This run uses the ASAP7 PDK with modified .lib files. The gates' delay, capacitance and power values were changed, so the results differ from those of the original ASAP7. The other PDK files (.lef, .gds, wire RC) are unchanged.

===== src/rtl/minibus_arbiter_if.sv =====
//------------------------------------------------------------------------------
// Module   : minibus_arbiter_if
// Brief    : Upstream master bundle plus downstream minibus port of the arbiter.
// Revision : 1.0 - initial release
//------------------------------------------------------------------------------
`default_nettype none

interface minibus_arbiter_if #(
   parameter int MASTER_COUNT = 2
);
   logic [MASTER_COUNT*32-1:0] m_addr;
   logic [MASTER_COUNT*32-1:0] m_wdata;
   logic [MASTER_COUNT-1:0]    m_ren;
   logic [MASTER_COUNT-1:0]    m_wen;
   logic [MASTER_COUNT*32-1:0] m_rdata;
   logic [MASTER_COUNT-1:0]    m_ready;
   logic [MASTER_COUNT-1:0]    m_err;
   logic [31:0]                s_addr;
   logic [31:0]                s_wdata;
   logic                       s_ren;
   logic                       s_wen;
   logic [31:0]                s_rdata;
   logic                       s_ready;

   // Arbiter side: serves the upstream masters and drives the downstream bus.
   modport slave (
      input  m_addr, m_wdata, m_ren, m_wen, s_rdata, s_ready,
      output m_rdata, m_ready, m_err, s_addr, s_wdata, s_ren, s_wen
   );

   // Environment side: the upstream masters together with the downstream slave.
   modport master (
      output m_addr, m_wdata, m_ren, m_wen, s_rdata, s_ready,
      input  m_rdata, m_ready, m_err, s_addr, s_wdata, s_ren, s_wen
   );
endinterface

`default_nettype wire


===== src/rtl/minibus_arbiter.sv =====
//------------------------------------------------------------------------------
// Module   : minibus_arbiter
// Brief    : Round-robin N-to-1 minibus arbiter with per-transaction watchdog.
// Revision : 1.0 - initial release
//------------------------------------------------------------------------------
`default_nettype none

module minibus_arbiter #(
   parameter int          MASTER_COUNT   = 2,
   parameter int          TIMEOUT_CYCLES = 256,
   parameter logic [31:0] ERR_RDATA      = 32'hDEADBEEF
) (
   input  wire logic          clk,
   input  wire logic          nrst,
   minibus_arbiter_if.slave   bus
);
   localparam int c_idx_w = (MASTER_COUNT > 1) ? $clog2(MASTER_COUNT) : 1;
   localparam int c_cnt_w = $clog2(TIMEOUT_CYCLES);
   localparam logic [c_idx_w-1:0] c_last_idx = c_idx_w'(MASTER_COUNT - 1);
   localparam logic [c_cnt_w-1:0] c_cnt_last = c_cnt_w'(TIMEOUT_CYCLES - 1);

   typedef enum logic [0:0] {
      IDLE  = 1'b0,
      GRANT = 1'b1
   } state_t;

   state_t               r_state;
   state_t               w_state_nxt;
   logic [c_idx_w-1:0]   r_grant;
   logic [c_idx_w-1:0]   w_grant_nxt;
   logic [c_idx_w-1:0]   r_rr;
   logic [c_idx_w-1:0]   w_rr_nxt;
   logic [c_cnt_w-1:0]   r_cnt;
   logic [c_cnt_w-1:0]   w_cnt_nxt;

   logic [MASTER_COUNT-1:0] w_req;
   logic                    w_found;
   logic [c_idx_w-1:0]      w_pick;
   logic                    w_g_req;
   logic                    w_timeout;

   assign w_req   = bus.m_ren | bus.m_wen;
   assign w_g_req = w_req[r_grant];

   // First requester at or above the rr pointer, wrapping modulo MASTER_COUNT.
   always_comb begin
      int idx;
      w_found = 1'b0;
      w_pick  = r_rr;
      for (int k = 0; k < MASTER_COUNT; k++) begin
         idx = int'(r_rr) + k;
         if (idx >= MASTER_COUNT) begin
            idx = idx - MASTER_COUNT;
         end
         if (!w_found && w_req[idx]) begin
            w_found = 1'b1;
            w_pick  = c_idx_w'(idx);
         end
      end
   end

   always_ff @(posedge clk or negedge nrst) begin
      if (!nrst) begin
         r_state <= IDLE;
         r_grant <= '0;
         r_rr    <= '0;
         r_cnt   <= '0;
      end else begin
         r_state <= w_state_nxt;
         r_grant <= w_grant_nxt;
         r_rr    <= w_rr_nxt;
         r_cnt   <= w_cnt_nxt;
      end
   end

   always_comb begin
      w_state_nxt  = r_state;
      w_grant_nxt  = r_grant;
      w_rr_nxt     = r_rr;
      w_cnt_nxt    = r_cnt;
      w_timeout    = 1'b0;
      bus.s_addr   = '0;
      bus.s_wdata  = '0;
      bus.s_ren    = 1'b0;
      bus.s_wen    = 1'b0;
      bus.m_rdata  = '0;
      bus.m_ready  = '0;
      bus.m_err    = '0;

      case (r_state)
         IDLE: begin
            w_cnt_nxt = '0;
            if (w_found) begin
               w_grant_nxt = w_pick;
               w_state_nxt = GRANT;
            end
         end

         GRANT: begin
            w_timeout   = (r_cnt == c_cnt_last) && !bus.s_ready;
            w_cnt_nxt   = r_cnt + 1'b1;
            bus.s_addr  = bus.m_addr[int'(r_grant)*32 +: 32];
            bus.s_wdata = bus.m_wdata[int'(r_grant)*32 +: 32];
            bus.s_ren   = bus.m_ren[r_grant] && !w_timeout;
            bus.s_wen   = bus.m_wen[r_grant] && !w_timeout;

            // A dropped request abandons the transfer silently, even if the
            // slave or the watchdog would complete it this cycle.
            if (!w_g_req) begin
               w_state_nxt = IDLE;
            end else if (bus.s_ready || w_timeout) begin
               bus.m_ready[r_grant] = 1'b1;
               bus.m_err[r_grant]   = w_timeout;
               bus.m_rdata[int'(r_grant)*32 +: 32] = w_timeout ? ERR_RDATA : bus.s_rdata;
               w_state_nxt = IDLE;
               w_rr_nxt    = (r_grant == c_last_idx) ? '0 : r_grant + 1'b1;
            end
         end

         default: begin
            w_state_nxt = IDLE;
         end
      endcase
   end
endmodule

`default_nettype wire


===== src/flat_wrapper.sv =====
// flat-port wrapper written by rule: the top's interface ports become plain ports
module minibus_arbiter_flat 
#(
   parameter int          MASTER_COUNT   = 2,
   parameter int          TIMEOUT_CYCLES = 256,
   parameter logic [31:0] ERR_RDATA      = 32'hDEADBEEF
)
  (clk, nrst, bus_m_addr, bus_m_wdata, bus_m_ren, bus_m_wen, bus_s_rdata, bus_s_ready, bus_m_rdata, bus_m_ready, bus_m_err, bus_s_addr, bus_s_wdata, bus_s_ren, bus_s_wen);
  minibus_arbiter_if #(.MASTER_COUNT(MASTER_COUNT)) bus_i ();
  input  wire logic clk;
  input  wire logic nrst;
  input wire logic [$bits(bus_i.m_addr)-1:0] bus_m_addr;
  input wire logic [$bits(bus_i.m_wdata)-1:0] bus_m_wdata;
  input wire logic [$bits(bus_i.m_ren)-1:0] bus_m_ren;
  input wire logic [$bits(bus_i.m_wen)-1:0] bus_m_wen;
  input wire logic [$bits(bus_i.s_rdata)-1:0] bus_s_rdata;
  input wire logic [$bits(bus_i.s_ready)-1:0] bus_s_ready;
  output wire logic [$bits(bus_i.m_rdata)-1:0] bus_m_rdata;
  output wire logic [$bits(bus_i.m_ready)-1:0] bus_m_ready;
  output wire logic [$bits(bus_i.m_err)-1:0] bus_m_err;
  output wire logic [$bits(bus_i.s_addr)-1:0] bus_s_addr;
  output wire logic [$bits(bus_i.s_wdata)-1:0] bus_s_wdata;
  output wire logic [$bits(bus_i.s_ren)-1:0] bus_s_ren;
  output wire logic [$bits(bus_i.s_wen)-1:0] bus_s_wen;
  assign bus_i.m_addr = bus_m_addr;
  assign bus_i.m_wdata = bus_m_wdata;
  assign bus_i.m_ren = bus_m_ren;
  assign bus_i.m_wen = bus_m_wen;
  assign bus_i.s_rdata = bus_s_rdata;
  assign bus_i.s_ready = bus_s_ready;
  assign bus_m_rdata = bus_i.m_rdata;
  assign bus_m_ready = bus_i.m_ready;
  assign bus_m_err = bus_i.m_err;
  assign bus_s_addr = bus_i.s_addr;
  assign bus_s_wdata = bus_i.s_wdata;
  assign bus_s_ren = bus_i.s_ren;
  assign bus_s_wen = bus_i.s_wen;
  minibus_arbiter #(.MASTER_COUNT(MASTER_COUNT), .TIMEOUT_CYCLES(TIMEOUT_CYCLES), .ERR_RDATA(ERR_RDATA)) u_core (.clk(clk), .nrst(nrst), .bus(bus_i));
endmodule

===== config.mk =====
export PLATFORM = asap7
export DESIGN_NAME = minibus_arbiter_flat
export DESIGN_NICKNAME = d
export VERILOG_FILES = /design/src/rtl/minibus_arbiter_if.sv /design/src/rtl/minibus_arbiter.sv /design/src/flat_wrapper.sv
export SDC_FILE = /design/constraint.sdc
export NUM_CORES = 1
export LEC_CHECK = 0
export BC_NLDM_LIB_FILES = /design/modified/asap7sc7p5t_AO_RVT_FF_nldm_211120.lib /design/modified/asap7sc7p5t_INVBUF_RVT_FF_nldm_220122.lib /design/modified/asap7sc7p5t_OA_RVT_FF_nldm_211120.lib /design/modified/asap7sc7p5t_SIMPLE_RVT_FF_nldm_211120.lib /design/modified/asap7sc7p5t_SEQ_RVT_FF_nldm_220123.lib
export CELL_PAD_IN_SITES_DETAIL_PLACEMENT = 2
export CELL_PAD_IN_SITES_GLOBAL_PLACEMENT = 2
export CORE_MARGIN = 3
export CORE_UTILIZATION = 30
export CORNER = BC
export CTS_CLUSTER_SIZE = 24
export DETAILED_ROUTE_END_ITERATION = 10
export DONT_BUFFER_PORTS = 1
export PLACE_DENSITY = 0.82
export SLEW_MARGIN = 10
export SYNTH_ARGS = -nofsm -noshare
export SYNTH_HDL_FRONTEND = slang
export SYNTH_SLANG_ARGS = --single-unit

===== constraint.sdc =====
# times in ps, capacitances in fF
create_clock -name clk -period 240 [get_ports clk]
set_input_delay 24 -clock clk [delete_from_list [all_inputs] [get_ports clk]]
set_output_delay 24 -clock clk [all_outputs]
set_load 1 [all_outputs]

===== asap7_excerpts/config.mk =====
# Some lines of asap7/config.mk
# The design's config.mk overrides what is set with ?=.
export DONT_USE_CELLS          = *x1p*_ASAP7* *xp*_ASAP7*
export DONT_USE_CELLS          += SDF* ICG*
export MIN_ROUTING_LAYER       ?= M2
export MIN_CLK_ROUTING_LAYER   ?= M4
export MAX_ROUTING_LAYER       ?= M7

===== asap7_excerpts/tech.lef =====
# Some lines of asap7/lef/asap7_tech_1x_201209.lef
LAYER M1
  TYPE ROUTING ;
  DIRECTION VERTICAL ;
  PITCH 0.036 ;
  WIDTH 0.018 ;
END M1
LAYER M2
  TYPE ROUTING ;
  DIRECTION HORIZONTAL ;
  WIDTH 0.018 ;
  PITCH 0.045 0.036 ;
END M2
LAYER M3
  TYPE ROUTING ;
  DIRECTION VERTICAL ;
  PITCH 0.036 ;
  WIDTH 0.018 ;
END M3
LAYER M4
  TYPE ROUTING ;
  DIRECTION HORIZONTAL ;
  PITCH 0.048 ;
  WIDTH 0.024 ;
END M4
LAYER M5
  TYPE ROUTING ;
  DIRECTION VERTICAL ;
  PITCH 0.048 ;
  WIDTH 0.024 ;
END M5
LAYER M6
  TYPE ROUTING ;
  DIRECTION HORIZONTAL ;
  PITCH 0.064 ;
  WIDTH 0.032 ;
END M6
LAYER M7
  TYPE ROUTING ;
  DIRECTION VERTICAL ;
  PITCH 0.064 ;
  WIDTH 0.032 ;
  TYPE ROUTING ;
  DIRECTION VERTICAL ;
END M7
# Some lines of asap7/lef/asap7sc7p5t_28_R_1x_220121a.lef
SITE asap7sc7p5t
  CLASS CORE ;
  SIZE 0.054 BY 0.270 ;
END asap7sc7p5t

===== asap7_excerpts/setRC.tcl =====
# Some lines of asap7/setRC.tcl
# kohm/um and fF/um, for estimates until the routed wires are extracted.
set_layer_rc -layer M2 -resistance 4.62311E-02 -capacitance 1.84542E-01
set_layer_rc -layer M3 -resistance 3.63251E-02 -capacitance 1.53955E-01
set_layer_rc -layer M4 -resistance 2.03083E-02 -capacitance 1.89434E-01
set_layer_rc -layer M5 -resistance 1.93005E-02 -capacitance 1.71593E-01
set_layer_rc -layer M6 -resistance 1.18619E-02 -capacitance 1.76146E-01
set_layer_rc -layer M7 -resistance 1.25311E-02 -capacitance 1.47030E-01
set_wire_rc -signal -resistance 3.23151E-02 -capacitance 1.73323E-01
set_wire_rc -clock -resistance 5.13971E-02 -capacitance 1.44549E-01

===== asap7_excerpts/modified/cells.lib =====
/* Modified .lib (not the original ASAP7 values) */
/* Excerpt of the modified library that the flow read. It holds, for a selection of cell families,
   the type with the most total area after synthesis (run 1). Some cells of the worst setup path
   after layout (run 1) are included. Delay tables are given for some arcs of that path, cut to the
   rows and columns near its slews and loads. Of an arc's conditions, only those that set its delay
   on the path are kept. Further tables are examples, with their first few index points only. Units
   and nominal conditions, the same in each file, are given once. Other cells, attributes and tables
   are omitted. */
/* /design/modified/asap7sc7p5t_AO_RVT_FF_nldm_211120.lib (modified) */
library (asap7sc7p5t_AO_RVT_FF_nldm_211120) {
  delay_model : table_lookup;
  capacitive_load_unit (1,ff);
  leakage_power_unit : "1pW";
  time_unit : "1ps";
  voltage_unit : "1V";
  nom_voltage : 0.77;
  lu_table_template (delay_template_7x7_x1) {
    variable_1 : input_net_transition;
    variable_2 : total_output_net_capacitance;
  }
  power_lut_template (power_template_7x7_x1) {
    variable_1 : input_transition_time;
    variable_2 : total_output_net_capacitance;
  }
  cell (AO21x1_ASAP7_75t_R) {
    area : 0.08748;
    leakage_power () {
      value : 70.533;
    }
    pin (Y) {
      direction : output;
      function : "(A1 * A2) + (B)";
      timing () {
        related_pin : "B";
        timing_sense : positive_unate;
        timing_type : combinational;
        when : "(!A1 * A2)";
        cell_rise (delay_template_7x7_x1) {
          index_1 ("20, 40");
          index_2 ("0.72, 1.44");
          values ( \
            "14.651, 16.9087", \
            "17.6346, 19.9022" \
          );
        }
      }
      internal_power () {
        related_pin : "B";
        when : "(!A1 * !A2)";
        rise_power (power_template_7x7_x1) {
          index_1 ("5, 10");
          index_2 ("0.72, 1.44");
          values ( \
            "0.0822116, 0.0860792", \
            "0.0782641, 0.0814466" \
          );
        }
      }
    }
    pin (A1) {
      direction : input;
      capacitance : 0.539407;
    }
    pin (A2) {
      direction : input;
      capacitance : 0.551731;
    }
    pin (B) {
      direction : input;
      capacitance : 0.551983;
    }
  }
}
/* /design/modified/asap7sc7p5t_INVBUF_RVT_FF_nldm_220122.lib (modified) */
library (asap7sc7p5t_INVBUF_RVT_FF_nldm_211120) {
  lu_table_template (delay_template_7x7_x1) {
    variable_1 : input_net_transition;
    variable_2 : total_output_net_capacitance;
  }
  cell (BUFx2_ASAP7_75t_R) {
    area : 0.0729;
    leakage_power () {
      value : 64.3642;
    }
    pin (Y) {
      direction : output;
      function : "A";
    }
    pin (A) {
      direction : input;
      capacitance : 0.525108;
    }
  }
  cell (BUFx6f_ASAP7_75t_R) {
    area : 0.1458;
    pin (Y) {
      direction : output;
      function : "A";
      timing () {
        related_pin : "A";
        timing_sense : positive_unate;
        timing_type : combinational;
        cell_rise (delay_template_7x7_x1) {
          index_1 ("20, 40");
          index_2 ("11.52, 23.04");
          values ( \
            "19.5262, 24.8434", \
            "23.0487, 28.364" \
          );
        }
      }
    }
    pin (A) {
      direction : input;
      capacitance : 1.21318;
    }
  }
  cell (INVx1_ASAP7_75t_R) {
    area : 0.04374;
    leakage_power () {
      value : 20.222;
    }
    pin (Y) {
      direction : output;
      function : "!A";
      timing () {
        related_pin : "A";
        timing_sense : negative_unate;
        timing_type : combinational;
        cell_rise (delay_template_7x7_x1) {
          index_1 ("5, 10, 20");
          index_2 ("0.72, 1.44, 2.88");
          values ( \
            "5.61139, 7.74504, 11.9231", \
            "7.20825, 9.56193, 13.7211", \
            "9.46811, 12.5945, 17.521" \
          );
        }
      }
    }
    pin (A) {
      direction : input;
      capacitance : 0.629019;
    }
  }
}
/* /design/modified/asap7sc7p5t_OA_RVT_FF_nldm_211120.lib (modified) */
library (asap7sc7p5t_OA_RVT_FF_nldm_211120) {
  lu_table_template (delay_template_7x7_x1) {
    variable_1 : input_net_transition;
    variable_2 : total_output_net_capacitance;
  }
  cell (OA211x2_ASAP7_75t_R) {
    area : 0.11664;
    leakage_power () {
      value : 128.548;
    }
    pin (Y) {
      direction : output;
      function : "(A1 * B * C) + (A2 * B * C)";
      timing () {
        related_pin : "A1";
        timing_sense : positive_unate;
        timing_type : combinational;
        cell_rise (delay_template_7x7_x1) {
          index_1 ("5, 10, 20");
          index_2 ("1.44, 2.88, 5.76");
          values ( \
            "18.7782, 21.5762, 26.1974", \
            "20.1553, 22.8605, 27.5039", \
            "22.8067, 25.5775, 30.2035" \
          );
        }
      }
    }
    pin (A1) {
      direction : input;
      capacitance : 0.476226;
    }
    pin (A2) {
      direction : input;
      capacitance : 0.501969;
    }
    pin (B) {
      direction : input;
      capacitance : 0.384575;
    }
    pin (C) {
      direction : input;
      capacitance : 0.39359;
    }
  }
}
/* /design/modified/asap7sc7p5t_SIMPLE_RVT_FF_nldm_211120.lib (modified) */
library (asap7sc7p5t_SIMPLE_RVT_FF_nldm_250407) {
  lu_table_template (delay_template_7x7) {
    variable_1 : input_net_transition;
    variable_2 : total_output_net_capacitance;
  }
  power_lut_template (power_template_7x7) {
    variable_1 : input_transition_time;
    variable_2 : total_output_net_capacitance;
  }
  cell (AND2x2_ASAP7_75t_R) {
    area : 0.08748;
    cell_leakage_power : 86.82;
    leakage_power () {
      value : 86.82;
    }
    pin (Y) {
      direction : output;
      function : "(A * B)";
      timing () {
        related_pin : "B";
        timing_sense : positive_unate;
        timing_type : combinational;
        cell_rise (delay_template_7x7) {
          index_1 ("10, 20");
          index_2 ("1.44, 2.88, 5.76");
          values ( \
            "23.3708, 27.0215, 33.3455", \
            "27.264, 30.9129, 37.2668" \
          );
        }
      }
      internal_power () {
        related_pin : "B";
        rise_power (power_template_7x7) {
          index_1 ("5, 10");
          index_2 ("1.44, 2.88");
          values ( \
            "0.45043, 0.465471", \
            "0.443619, 0.456766" \
          );
        }
      }
    }
    pin (A) {
      direction : input;
      capacitance : 0.492008;
    }
    pin (B) {
      direction : input;
      capacitance : 0.502;
    }
  }
  cell (NAND2x1_ASAP7_75t_R) {
    area : 0.08748;
    cell_leakage_power : 79.5949;
    leakage_power () {
      value : 79.5949;
    }
    pin (Y) {
      direction : output;
      function : "(!A) + (!B)";
      timing () {
        related_pin : "A";
        timing_sense : negative_unate;
        timing_type : combinational;
        cell_rise (delay_template_7x7) {
          index_1 ("5, 10");
          index_2 ("0.72, 1.44");
          values ( \
            "6.97945, 8.78148", \
            "8.45458, 10.2674" \
          );
        }
      }
    }
    pin (A) {
      direction : input;
      capacitance : 0.830815;
    }
    pin (B) {
      direction : input;
      capacitance : 0.832023;
    }
  }
  cell (NOR2x1_ASAP7_75t_R) {
    area : 0.08748;
    cell_leakage_power : 30.2761;
    leakage_power () {
      value : 30.2761;
    }
    pin (Y) {
      direction : output;
      function : "(!A * !B)";
    }
    pin (A) {
      direction : input;
      capacitance : 0.827974;
    }
    pin (B) {
      direction : input;
      capacitance : 0.839184;
    }
  }
  cell (NOR3x2_ASAP7_75t_R) {
    area : 0.2916;
    pin (Y) {
      direction : output;
      function : "(!A * !B * !C)";
      timing () {
        related_pin : "A";
        timing_sense : negative_unate;
        timing_type : combinational;
        cell_rise (delay_template_7x7) {
          index_1 ("10, 20, 40");
          index_2 ("1.44, 2.88");
          values ( \
            "12.424, 15.569", \
            "15.0363, 19.1642", \
            "18.4954, 23.7476" \
          );
        }
      }
    }
    pin (A) {
      direction : input;
      capacitance : 2.20436;
    }
    pin (B) {
      direction : input;
      capacitance : 2.15493;
    }
    pin (C) {
      direction : input;
      capacitance : 2.00023;
    }
  }
  cell (OR3x1_ASAP7_75t_R) {
    area : 0.08748;
    cell_leakage_power : 69.8944;
    leakage_power () {
      value : 69.8944;
    }
    pin (Y) {
      direction : output;
      function : "(A) + (B) + (C)";
    }
    pin (A) {
      direction : input;
      capacitance : 0.496808;
    }
    pin (B) {
      direction : input;
      capacitance : 0.466022;
    }
    pin (C) {
      direction : input;
      capacitance : 0.491164;
    }
  }
  cell (OR5x2_ASAP7_75t_R) {
    area : 0.13122;
    pin (Y) {
      direction : output;
      function : "(A) + (B) + (C) + (D) + (E)";
      timing () {
        related_pin : "C";
        timing_sense : positive_unate;
        timing_type : combinational;
        cell_fall (delay_template_7x7) {
          index_1 ("10, 20");
          index_2 ("1.44, 2.88, 5.76");
          values ( \
            "40.9734, 44.8467, 51.0283", \
            "42.9059, 46.7724, 52.9554" \
          );
        }
      }
    }
    pin (A) {
      direction : input;
      capacitance : 0.43112;
    }
    pin (B) {
      direction : input;
      capacitance : 0.397133;
    }
    pin (C) {
      direction : input;
      capacitance : 0.395621;
    }
    pin (D) {
      direction : input;
      capacitance : 0.395527;
    }
    pin (E) {
      direction : input;
      capacitance : 0.427426;
    }
  }
  cell (TIEHIx1_ASAP7_75t_R) {
    area : 0.04374;
    cell_leakage_power : 0.761064;
    leakage_power () {
      value : 0.761064;
    }
    pin (H) {
      direction : output;
      function : "1";
    }
  }
  cell (XOR2x2_ASAP7_75t_R) {
    area : 0.16038;
    cell_leakage_power : 111.981;
    leakage_power () {
      value : 111.981;
    }
    pin (Y) {
      direction : output;
      function : "(A * !B) + (!A * B)";
      timing () {
        related_pin : "A";
        timing_sense : non_unate;
        timing_type : combinational;
        cell_rise (delay_template_7x7) {
          index_1 ("5, 10, 20");
          index_2 ("1.44, 2.88, 5.76");
          values ( \
            "24.8792, 27.6636, 32.4035", \
            "26.4595, 29.2484, 33.9873", \
            "29.208, 31.9992, 36.7411" \
          );
        }
      }
    }
    pin (A) {
      direction : input;
      capacitance : 0.85641;
    }
    pin (B) {
      direction : input;
      capacitance : 0.930296;
    }
  }
}
/* /design/modified/asap7sc7p5t_SEQ_RVT_FF_nldm_220123.lib (modified) */
library (asap7sc7p5t_SEQ_RVT_FF_nldm_220123) {
  lu_table_template (delay_template_7x7) {
    variable_1 : input_net_transition;
    variable_2 : total_output_net_capacitance;
  }
  power_lut_template (passive_power_template_7x1) {
    variable_1 : input_transition_time;
  }
  cell (DFFASRHQNx1_ASAP7_75t_R) {
    area : 0.37908;
    leakage_power () {
      value : 141.097;
    }
    pin (QN) {
      direction : output;
      function : "IQN";
      timing () {
        related_pin : "CLK";
        timing_sense : non_unate;
        timing_type : rising_edge;
        cell_fall (delay_template_7x7) {
          index_1 ("10, 20");
          index_2 ("1.44, 2.88");
          values ( \
            "34.4219, 39.6015", \
            "36.7146, 41.9013" \
          );
        }
      }
    }
    pin (CLK) {
      direction : input;
      capacitance : 0.377364;
      internal_power () {
        when : "(!D * !RESETN * !SETN * !QN)";
        rise_power (passive_power_template_7x1) {
          index_1 ("5, 10, 20");
          values ( \
            "0.210735, 0.207686, 0.204732" \
          );
        }
      }
    }
    pin (D) {
      direction : input;
      capacitance : 0.467572;
    }
    pin (RESETN) {
      direction : input;
      capacitance : 0.602182;
    }
    pin (SETN) {
      direction : input;
      capacitance : 0.873345;
    }
    ff (IQN,IQNN) {
      clear : "!SETN";
      clocked_on : "CLK";
      next_state : "!D";
      preset : "!RESETN";
    }
  }
}

(results with the modified .lib)
# Cells and area after synthesis (run 1), for the excerpt's cell types
# cell n total_area_um2
set synth_cell_usage {}
lappend synth_cell_usage {AND2x2 183 16.009}
lappend synth_cell_usage {AO21x1 90 7.873}
lappend synth_cell_usage {DFFASRHQNx1 11 4.170}
lappend synth_cell_usage {BUFx2 31 2.260}
lappend synth_cell_usage {BUFx6f 3 0.437}
lappend synth_cell_usage {OR3x1 5 0.437}
lappend synth_cell_usage {NOR2x1 4 0.350}
lappend synth_cell_usage {XOR2x2 2 0.321}
lappend synth_cell_usage {NOR3x2 1 0.292}
lappend synth_cell_usage {INVx1 6 0.262}
lappend synth_cell_usage {NAND2x1 3 0.262}
lappend synth_cell_usage {OA211x2 2 0.233}
lappend synth_cell_usage {TIEHIx1 1 0.044}
lappend synth_cell_usage {{types not in the excerpt (9)} 37 3.514}
lappend synth_cell_usage {total 379 36.465}

# Cell delays on the worst setup path of the routed design (run 1)
# Extracted parasitics: loads include the wires, and delays are computed at the effective capacitance, not at the whole load.
dict set report layout_path_start {
  path_type {flip-flop to output port}
  launch_clk_at_ps 34.4
}
# cell pins edge_in_out wire_delay_in_ps in_slew_ps fanout load_cap_fF cell_delay_ps out_arrival_ps
set layout_path_arcs {}
lappend layout_path_arcs {DFFASRHQNx1 {CLK to QN} {rise to fall} 0.0 10.5 3 2.08 36.7 71.2}
lappend layout_path_arcs {OR5x2 {C to Y} {fall to fall} 0.3 19.1 6 5.48 51.8 123.3}
lappend layout_path_arcs {NOR3x2 {A to Y} {fall to rise} 0.8 27.8 2 2.03 18.2 142.2}
lappend layout_path_arcs {BUFx6f {A to Y} {rise to rise} 0.2 25.5 26 16.61 21.2 163.6}
lappend layout_path_arcs {AO21x1 {B to Y} {rise to rise} 4.2 25.1 2 1.31 17.2 185.0}
lappend layout_path_arcs {AND2x2 {B to Y} {rise to rise} 0.1 11.6 1 1.61 24.3 209.4}
dict set report layout_path_end {
  arrival_time_ps 209.7
  required_time_ps 216.0
  slack_ps 6.3
}

(results with the modified .lib)
==> metrics.csv, run 1 <==
stage;metric;value;unit
drt;DRT antenna net count;0;
setup_path;Reg2Reg Setup Slack;68;ps
cells_and_area;final core utilization;0.3316;
cells_and_area;Area growth, synth to finish;4.957;%
clock_network;Max clock buf depth;2;
power;Sequential Power Share;0.071;
setup_path;crit path cell chain;OR5x2 > NOR3x2 > BUFx6f > AO21x1 > AND2x2;
floorplanning;full die area;289.8;µm²
logic_synthesis;mapped cell area;36.47;µm²
power;Lkg Pwr;24.95;nW
logic_synthesis;post-synthesis sequential area ratio;0.1144;
setup_path;CP Capture Type;output port;
setup_path;slowest CP cell;OR5x2;
cells_and_area;fin area;38.27;µm²
logic_synthesis;asr flop ratio synth;1.000;
outcome;status;finished clean;
logic_synthesis;most common cell in the netlist;AND2x2;
drt;DR vias;3327;
cells_and_area;share of post-route cells with drive strength above 1;0.5753;
power;maximum vdd drop;5930;µV
clock_network;sinks on the clock net;11;
clock_network;CTS tree;built;
power;power density cells;26820;nW/µm²
setup_path;Critical R2R Capture;u_core.r_cnt[6]$_DFF_PN0_;
setup_path;cell count of the worst reg-to-reg path;4;
floorplanning;die width;17.02;µm
floorplanning;Cell Rows;39;
clock_network;clock slew at reported path FFs;11;ps
power;Clock power frac;0.054;
global_route;first-pass GRT wire length;2.461;mm
drt;Iteration-0 DRC Markers;175;
floorplanning;I/O pin count;301;
logic_synthesis;Yosys cell types;22;
sta;Hold Fails Final Rpt;0;
place;DP Area;37.18;µm²
logic_synthesis;commonest cells in the netlist;183 x AND2x2, 90 x AO21x1, 31 x BUFx2;
global_route;vias in the first global route;3401;
clock_network;clock root cell;BUFx4;
place;Port Buffers;0;
drt;DR WL M3;607;µm
sta;clock skew;1.374;ps
place;gpl congestion;0.5469;
power;Sw Ratio;0.4962;
sta;worst-margin pin slew;100.5;ps
power;NetSw;509.2;µW
logic_synthesis;Seq cells post-synth;11;
logic_synthesis;Synth Warn #;1;
setup_path;r2r startpoint;u_core.r_cnt[3]$_DFF_PN0_;
global_route;Total Routing Usage GR;0.07290;
setup_path;CP arrival;210;ps
job;max cap viols;0;
setup_path;crit-path leading delay family;simple AND/OR/NAND/NOR gates;
sta;Max Slew Vio Count;0;
drt;Routed M4 length;553;µm
global_route;GR Overflow Total;0;
sta;fin crit period;233.7;ps
logic_synthesis;leading area contributor after synthesis;AND2x2;
drt;WL final;1.888;mm
sta;final critical-path setup slack;6.286;ps
logic_synthesis;top post-synthesis cells by area;AND2x2 44%, AO21x1 22%, DFFASRHQNx1 11%;
logic_synthesis;share of the synthesized area in the top cell type;0.4390;
power;Int Pwr;517.0;µW
logic_synthesis;syn avg cell area;0.09621;µm²
setup_path;crit path max fanout;26;
logic_synthesis;ys flop type;DFFASRHQNx1;
floorplanning;Initial Util;0.3159;
drt;DR pass1 iterations;4;
power;Comb power frac;0.875;
setup_path;WP buf/inv;1;
setup_path;Crit path depth;5;
sta;RSZ-0062 raised after global routing;yes;
setup_path;Worst setup SP type;flop;
setup_path;CP Data Required Time;216;ps
global_route;pin count of the biggest net entering global routing;68;
place;setup slack at placement;20.99;ps
clock_network;later-pin clock latency in the skew report;34;ps
power;Design Power;1.026;mW
sta;Fin Hold WS;2.418;ps
sta;Setup-failing EPs final;0;
drt;DRT M2 WL;406;µm
drt;DRC Markers;0;
floorplanning;core region area;115.4;µm²
clock_network;CTS Buf Count;3;
sta;f_max;4.279;GHz
logic_synthesis;Post-Syn Instances;379;
clock_network;H-tree depth;1;
drt;drt wl/cell;4.196;µm
setup_path;Largest stage delay, worst path;52;ps
cells_and_area;# diodes;0;
drt;Vias/cell;7.393;
setup_path;worst setup path category;reg2out;
min_path;HP Class;in2async;
sta;crit share post-route;0.9738;
cells_and_area;nets;540;
place;Final HPWL DP;1.709;mm
floorplanning;Chip Height;17.02;µm
sta;normalized max-slew margin;0.6860;
==> area by class of cell <==
type / count / area, µm²
fill: 726 / 77.16
multi-input combinational: 325 / 29.13
sequential: 11 / 4.170
tap: 78 / 2.274
timing repair buffer: 15 / 1.575
tie: 11 / 0.4811
clock buffer: 4 / 0.3791
inverter: 6 / 0.2624
==> power groups by stage <==
| stage | clock, mW | sequential, mW | combinational [mW] |
|---|---|---|---|
| detailed placement | 0 | 0.0870 | 0.880 |
| CTS | 0.0568 | 0.0833 | 0.892 |
| global placement | 0 | 0.0856 | 0.862 |
| floorplan | 0 | 0.0708 | 0.803 |
| finish | 0.0559 | 0.0727 | 0.898 |
| global route | 0.0589 | 0.0746 | 0.961 |
==> per-layer routing <==
| metal | track usage | part of all wire | up-vias |
|---|---|---|---|
| M1 | - | - | 1202 |
| M2 | 0.08916 | 0.22 | 1570 |
| M3 | 0.1062 | 0.32 | 377 |
| M4 | 0.1123 | 0.29 | 176 |
| M5 | 0.06844 | 0.17 | 2 |
| M6 | 0 | 0 | 0 |
| M7 | 0 | 0 | - |
==> per-stage QoR <==
stage               setup TNS, ps  cells
floorplan                       0    389
global placement                0    439
detailed placement              0    439
CTS                             0    446
global route               -19.59    450
finish                          0    450
==> cell usage in the layout (no fill, tap or decap) <==
cell,n
AND2x2,183
AND3x1,22
AO21x1,90
AO22x1,1
AOI21x1,2
BUFx2,3
BUFx3,8
BUFx4,3
BUFx6f,5
DFFASRHQNx1,11
INVx1,6
NAND2x1,3
NOR2x1,4
NOR3x2,1
OA211x2,2
OA21x2,2
OAI21x1,2
OAI22x1,1
OR2x2,4
OR3x1,5
OR5x2,1
TIEHIx1,11
XOR2x2,2
==> cells by family (layout without fill, tap and decap cells) <==
family | count (synthesis) | count (layout) | share of synthesized area
AO/OA/AOI/OAI | 100 | 100 | 0.2483
XOR/XNOR | 2 | 2 | 0.008796
AND/OR/NAND/NOR | 223 | 223 | 0.5414
other | 1 | 11 | 0.001200
buffers and inverters | 42 | 25 | 0.08597
flip-flops | 11 | 11 | 0.1144
==> state kept, by name, indices dropped and copies added (netlist names) <==
signal	cells
u_core.r_state	1
u_core.r_rr	1
u_core.r_grant	1
u_core.r_cnt	8
==> how the worst max path moves through the flow <==
stage	to	slack (ps)	from
detailed placement	bus_m_rdata[39]	21	u_core.r_cnt[0]$_DFF_PN0_
floorplan	bus_m_rdata[10]	42	u_core.r_cnt[0]$_DFF_PN0_
CTS	bus_m_rdata[56]	0.3	u_core.r_grant$_DFFE_PN0P_
global route	bus_m_rdata[7]	-2	u_core.r_cnt[3]$_DFF_PN0_
finish	bus_m_rdata[7]	6	u_core.r_cnt[3]$_DFF_PN0_
global placement	bus_m_rdata[5]	27	u_core.r_cnt[0]$_DFF_PN0_
==> what timing repair did <==
| item | CTS | global route |
|---|---|---|
| hold endpoints to repair | 11 | 0 |
| setup endpoints to repair | 50 | 87 |
| setup buffers | 1 | 4 |
| hold buffers | 2 | 0 |
| pin swaps | 2 | 1 |
| gates cloned | 0 | 0 |
| gates resized for setup | 3 | 0 |
No activity file was read; power rests on OpenSTA's default activity.
==> inputs of run 2 (changes only) <==
--- a/config.mk
+++ b/config.mk
@@ -15,6 +15,7 @@
 export DETAILED_ROUTE_END_ITERATION = 10
 export DONT_BUFFER_PORTS = 1
 export PLACE_DENSITY = 0.82
+export SETUP_SLACK_MARGIN = 50.0
 export SLEW_MARGIN = 10
 export SYNTH_ARGS = -nofsm -noshare
 export SYNTH_HDL_FRONTEND = slang
(results with the modified .lib)
==> metrics.csv, run 2 (synthesis gave the netlist of run 1 again) <==
stage;metric;value;unit
outcome;status;finished clean;
job;max cap viols;0;
sta;clock skew;0.8851;ps
drt;DR WL M3;833;µm
cells_and_area;most common cell after layout, fill and taps aside;AND2x4;
floorplanning;I/O pin count;301;
sta;Max Slew Vio Count;0;
global_route;first-pass GRT wire length;2.943;mm
setup_path;worst setup path category;reg2out;
cells_and_area;# diodes;0;
drt;WL final;2.323;mm
power;Lkg Pwr;41.57;nW
min_path;HP Class;in2async;
clock_network;clock root cell;BUFx4;
cells_and_area;most frequent cells in the layout;119 x AND2x4, 90 x AO21x1, 64 x AND2x2;
clock_network;clock slew at reported path FFs;10;ps
drt;DR pass1 iterations;4;
cells_and_area;Area growth, synth to finish;46.22;%
cells_and_area;Post-Layout Cell Count;492;
sta;RSZ-0062 raised after global routing;yes;
floorplanning;Initial Util;0.3159;
power;NetSw;734.3;µW
cells_and_area;nets;582;
power;power density cells;33120;nW/µm²
drt;DR vias;3755;
sta;fin crit period;228.3;ps
drt;DRT M2 WL;605;µm
sta;normalized max-slew margin;0.6814;
power;Int Pwr;1.032;mW
place;Final HPWL DP;1.708;mm
power;Clock power frac;0.032;
sta;setup TNS;0;ps
clock_network;Max clock buf depth;2;
drt;drt wl/cell;4.722;µm
global_route;GR Overflow Total;0;
drt;DRC Markers;0;
clock_network;sinks on the clock net;11;
clock_network;CTS tree;built;
clock_network;later-pin clock latency in the skew report;34;ps
power;Comb power frac;0.930;
sta;f_max;4.379;GHz
global_route;Total Routing Usage GR;0.08749;
place;placed cells;438;
setup_path;CP arrival;204;ps
floorplanning;die width;17.02;µm
clock_network;CTS Buf Count;3;
setup_path;crit path max fanout;13;
floorplanning;Cell Rows;39;
sta;crit share post-route;0.9514;
place;Port Buffers;0;
cells_and_area;Biggest register;u_core.r_cnt;
sta;Fin Hold WS;3.012;ps
power;Sw Ratio;0.4158;
global_route;pin count of the biggest net entering global routing;44;
drt;DRT antenna net count;0;
cells_and_area;final core utilization;0.4619;
cells_and_area;share of post-route cells with drive strength above 1;0.6353;
setup_path;CP Capture Type;output port;
power;Sequential Power Share;0.038;
drt;Iteration-0 DRC Markers;115;
clock_network;H-tree depth;1;
setup_path;Worst setup SP type;flop;
floorplanning;core region area;115.4;µm²
global_route;vias in the first global route;3760;
cells_and_area;max reg flops;8;
sta;worst-margin pin slew;101.9;ps
place;gpl congestion;0.5611;
drt;Vias/cell;7.632;
sta;Hold Fails Final Rpt;0;
floorplanning;full die area;289.8;µm²
power;maximum vdd drop;9653;µV
drt;Routed M4 length;575;µm
floorplanning;Chip Height;17.02;µm
sta;Setup-failing EPs final;0;
setup_path;CP Data Required Time;216;ps
run 2: cell types whose count changed in the layout (fill, tap and decap cells not counted), sizes merged:
cell / delta
BUF: +42
run 2: worst paths after layout:
| check | end | from | depth (start not counted) | slack, ps |
|---|---|---|---|---|
| max | bus_m_rdata[44] | u_core.r_cnt[4]$_DFF_PN0_ | 5 | 12 |
| min | u_core.r_cnt[1]$_DFF_PN0_ | nrst | 2 | 3 |
| max reg2reg | u_core.r_cnt[6]$_DFF_PN0_ | u_core.r_cnt[4]$_DFF_PN0_ | 6 | 50 |
| min reg2reg | u_core.r_rr$_DFFE_PN0P_ | u_core.r_rr$_DFFE_PN0P_ | 1 | 33 |
| max in group asynchronous | u_core.r_cnt[6]$_DFF_PN0_ | nrst | 2 | 228 |
| min in group clk | u_core.r_state$_DFF_PN0_ | bus_m_wen[1] | 2 | 11 |
run 2: final cells by class:
cell class | count | area (µm²)
inverter | 6 | 0.3791
tie | 11 | 0.4811
clock buffer | 4 | 0.3791
timing repair buffer | 57 | 9.215
fill | 698 | 62.11
sequential | 11 | 4.170
multi-input combinational | 325 | 36.42
tap | 78 | 2.274
run 2: metal layers:
metal,global-route usage,part of all wire,up-vias
M7,0,0,-
M6,0,0,0
M5,0.06830,0.13,0
M4,0.1146,0.25,142
M3,0.1383,0.36,421
M2,0.1241,0.26,1906
M1,-,-,1286
run 2: power by group through the flow:
| stage | registers [mW] | logic [mW] | clock network [mW] |
|---|---|---|---|
| after CTS | 0.0658 | 1.49 | 0.0564 |
| after floorplan | 0.0708 | 0.803 | 0 |
| after global routing | 0.0682 | 1.71 | 0.0588 |
| after detailed placement | 0.0760 | 0.883 | 0 |
| after global placement | 0.0751 | 0.864 | 0 |
| final | 0.0666 | 1.64 | 0.0569 |
run 2: repair_timing:
action,in CTS,in global routing
setup endpoints to repair,134,134
resized for setup,165,48
gates cloned,20,2
hold buffers,2,0
endpoints found under the hold margin,11,0
setup buffers,17,9
pin swaps,70,14
run 2: critical path, cell delays in order (launching register included):
cell         delay (ps)
DFFASRHQNx1          35
OR5x2                48
NOR3x2               23
BUFx6f               20
AO21x1               16
AND2x2               26
run 2: metrics by stage:
stage / cell area [µm²] / power, mW / setup slack [ps]
6_report: 53.32 / 1.766 / 11.66
5_1_grt: 53.32 / 1.836 / 5.434
4_1_cts: 49.75 / 1.609 / 16.49
3_5_place_dp: 37.03 / 0.9585 / 28.65
3_3_place_gp: 37.03 / 0.9390 / 33.64
2_1_floorplan: 36.90 / 0.8740 / 47.61
==> inputs of run 3 (changes only) <==
--- a/config.mk
+++ b/config.mk
@@ -9,12 +9,13 @@
 export CELL_PAD_IN_SITES_DETAIL_PLACEMENT = 2
 export CELL_PAD_IN_SITES_GLOBAL_PLACEMENT = 2
 export CORE_MARGIN = 3
-export CORE_UTILIZATION = 30
+export CORE_UTILIZATION = 33
 export CORNER = BC
 export CTS_CLUSTER_SIZE = 24
 export DETAILED_ROUTE_END_ITERATION = 10
 export DONT_BUFFER_PORTS = 1
-export PLACE_DENSITY = 0.82
+export GPL_ROUTABILITY_DRIVEN = 1
+export PLACE_DENSITY = 0.89
 export SETUP_SLACK_MARGIN = 50.0
 export SLEW_MARGIN = 10
 export SYNTH_ARGS = -nofsm -noshare
==> constraint.sdc (replaced) <==
# times in ps, capacitances in fF
create_clock -name clk -period 275 [get_ports clk]
set_input_delay 27.5 -clock clk [delete_from_list [all_inputs] [get_ports clk]]
set_output_delay 27.5 -clock clk [all_outputs]
set_load 1 [all_outputs]
(results with the modified .lib)
==> metrics.csv, run 3 (synthesis gave the netlist of run 1 again) <==
stage;metric;value;unit
sta;clock skew;1.837;ps
floorplanning;die width;16.51;µm
sta;f_max;4.324;GHz
sta;normalized max-slew margin;0.7157;
cells_and_area;most common cell after layout, fill and taps aside;AND2x2;
setup_path;CP Data Required Time;248;ps
cells_and_area;Biggest register;u_core.r_cnt;
setup_path;CP arrival;204;ps
cells_and_area;nets;545;
cells_and_area;Area growth, synth to finish;7.996;%
power;Sw Ratio;0.5002;
floorplanning;core region area;107.5;µm²
cells_and_area;# diodes;0;
sta;crit share post-route;0.8410;
setup_path;CP Capture Type;output port;
power;Comb power frac;0.893;
cells_and_area;Post-Layout Cell Count;453;
clock_network;clock root cell;BUFx2;
drt;DRT M2 WL;436;µm
drt;Routed M4 length;565;µm
clock_network;CTS tree;built;
drt;WL final;1.946;mm
drt;DR vias;3323;
drt;DRC Markers;0;
power;power density cells;23120;nW/µm²
floorplanning;Initial Util;0.3393;
sta;fin crit period;231.3;ps
clock_network;CTS Buf Count;3;
drt;DR WL M3;641;µm
clock_network;later-pin clock latency in the skew report;29;ps
power;NetSw;455.4;µW
clock_network;Max clock buf depth;2;
global_route;vias in the first global route;3492;
floorplanning;full die area;272.6;µm²
global_route;GR Overflow Total;0;
cells_and_area;share of post-route cells with drive strength above 1;0.5862;
place;gpl congestion;0.5560;
global_route;pin count of the biggest net entering global routing;71;
global_route;first-pass GRT wire length;2.553;mm
drt;Iteration-0 DRC Markers;151;
setup_path;crit path max fanout;70;
clock_network;sinks on the clock net;11;
sta;Max Slew Vio Count;0;
cells_and_area;most frequent cells in the layout;175 x AND2x2, 90 x AO21x1, 22 x AND3x1;
sta;Hold Fails Final Rpt;0;
place;Port Buffers;0;
min_path;HP Class;in2async;
setup_path;worst setup path category;reg2out;
sta;RSZ-0062 raised after global routing;yes;
place;Final HPWL DP;1.732;mm
drt;DRT antenna net count;0;
place;placed cells;435;
floorplanning;Chip Height;16.51;µm
drt;Vias/cell;7.336;
power;Lkg Pwr;26.13;nW
sta;worst-margin pin slew;90.96;ps
power;Int Pwr;455.0;µW
sta;Setup-failing EPs final;0;
power;maximum vdd drop;4402;µV
power;Clock power frac;0.042;
job;max cap viols;0;
sta;setup TNS;0;ps
floorplanning;I/O pin count;301;
cells_and_area;max reg flops;8;
clock_network;clock slew at reported path FFs;14;ps
drt;DR pass1 iterations;2;
setup_path;Worst setup SP type;flop;
drt;drt wl/cell;4.296;µm
power;Sequential Power Share;0.065;
outcome;status;finished clean;
floorplanning;Cell Rows;38;
global_route;Total Routing Usage GR;0.08045;
power;Design Power;910.3;µW
clock_network;H-tree depth;1;
-- run 3: cell count changes in the layout (fill, tap and decap cells not counted), moves of 2 or more --
cell     before  now
AND2x2       64  175
BUFx12f      20    0
BUFx6f       12    4
AND3x4        2    0
BUFx4f        3    0
BUFx4         3    0
BUFx3        18   11
AND3x1       20   22
INVx1         3    5
AND2x4      119    8
NOR2x2        2    0
NOR2x1        2    4
-- run 3: stage by stage --
stage	utilization	instance area [µm²]	hold WS [ps]	setup WS [ps]
after floorplan	-	36.90	13.64	73.74
after global placement	0.3432	36.89	14.41	46.72
after detailed placement	0.3432	36.89	14.41	41.82
after CTS	0.3580	38.48	0.4831	46.75
after global routing	0.3664	39.38	10.43	36.33
final	0.3664	39.38	10.93	43.71
-- run 3: worst paths after layout --
kind	start	to	slack [ps]	cells after the start
max	u_core.r_grant$_DFFE_PN0P_	bus_s_addr[8]	44	4
min	nrst	u_core.r_cnt[2]$_DFF_PN0_	11	2
max reg2reg	u_core.r_cnt[3]$_DFF_PN0_	u_core.r_cnt[6]$_DFF_PN0_	97	4
min reg2reg	u_core.r_rr$_DFFE_PN0P_	u_core.r_rr$_DFFE_PN0P_	33	1
max in group asynchronous	nrst	u_core.r_cnt[5]$_DFF_PN0_	253	2
min in group clk	bus_m_wen[1]	u_core.r_state$_DFF_PN0_	19	2
-- run 3: timing repair --
action | CTS | global route
gates cloned | 1 | 0
endpoints found under the hold margin | 11 | 2
setup buffers | 8 | 3
hold buffers | 1 | 1
gates resized for setup | 7 | 14
setup endpoints to repair | 69 | 105
pin swaps | 3 | 4
-- run 3: layer usage --
metal,up-vias,GRT usage,part of all wire
M7,-,0,0
M6,2,0,0
M5,2,0.07250,0.16
M4,148,0.1240,0.29
M3,381,0.1192,0.33
M2,1577,0.09812,0.22
M1,1213,-,-
-- run 3: power by group through the flow --
stage                     sequential (mW)  clock, mW  combinational [mW]
final                              0.0592     0.0382               0.813
after global routing               0.0604     0.0408               0.871
after CTS                          0.0602     0.0383               0.797
after detailed placement           0.0660          0               0.772
after global placement             0.0652          0               0.752
after floorplan                    0.0618          0               0.701
-- run 3: critical path: stages (launching register included) --
cell and delay (ps):
DFFASRHQNx1 37, BUFx10 23, AND2x2 47, AO21x1 19, AND2x2 23
-- run 3: cell type report --
class | instances | area (µm²)
flip-flops and latches | 11 | 4.170
fillers | 713 | 68.10
multi-input cells | 326 | 29.90
well taps | 76 | 2.216
tie cells | 11 | 0.4811
inverters | 6 | 0.3062
clock buffers | 4 | 0.2916
repair buffers | 19 | 2.012
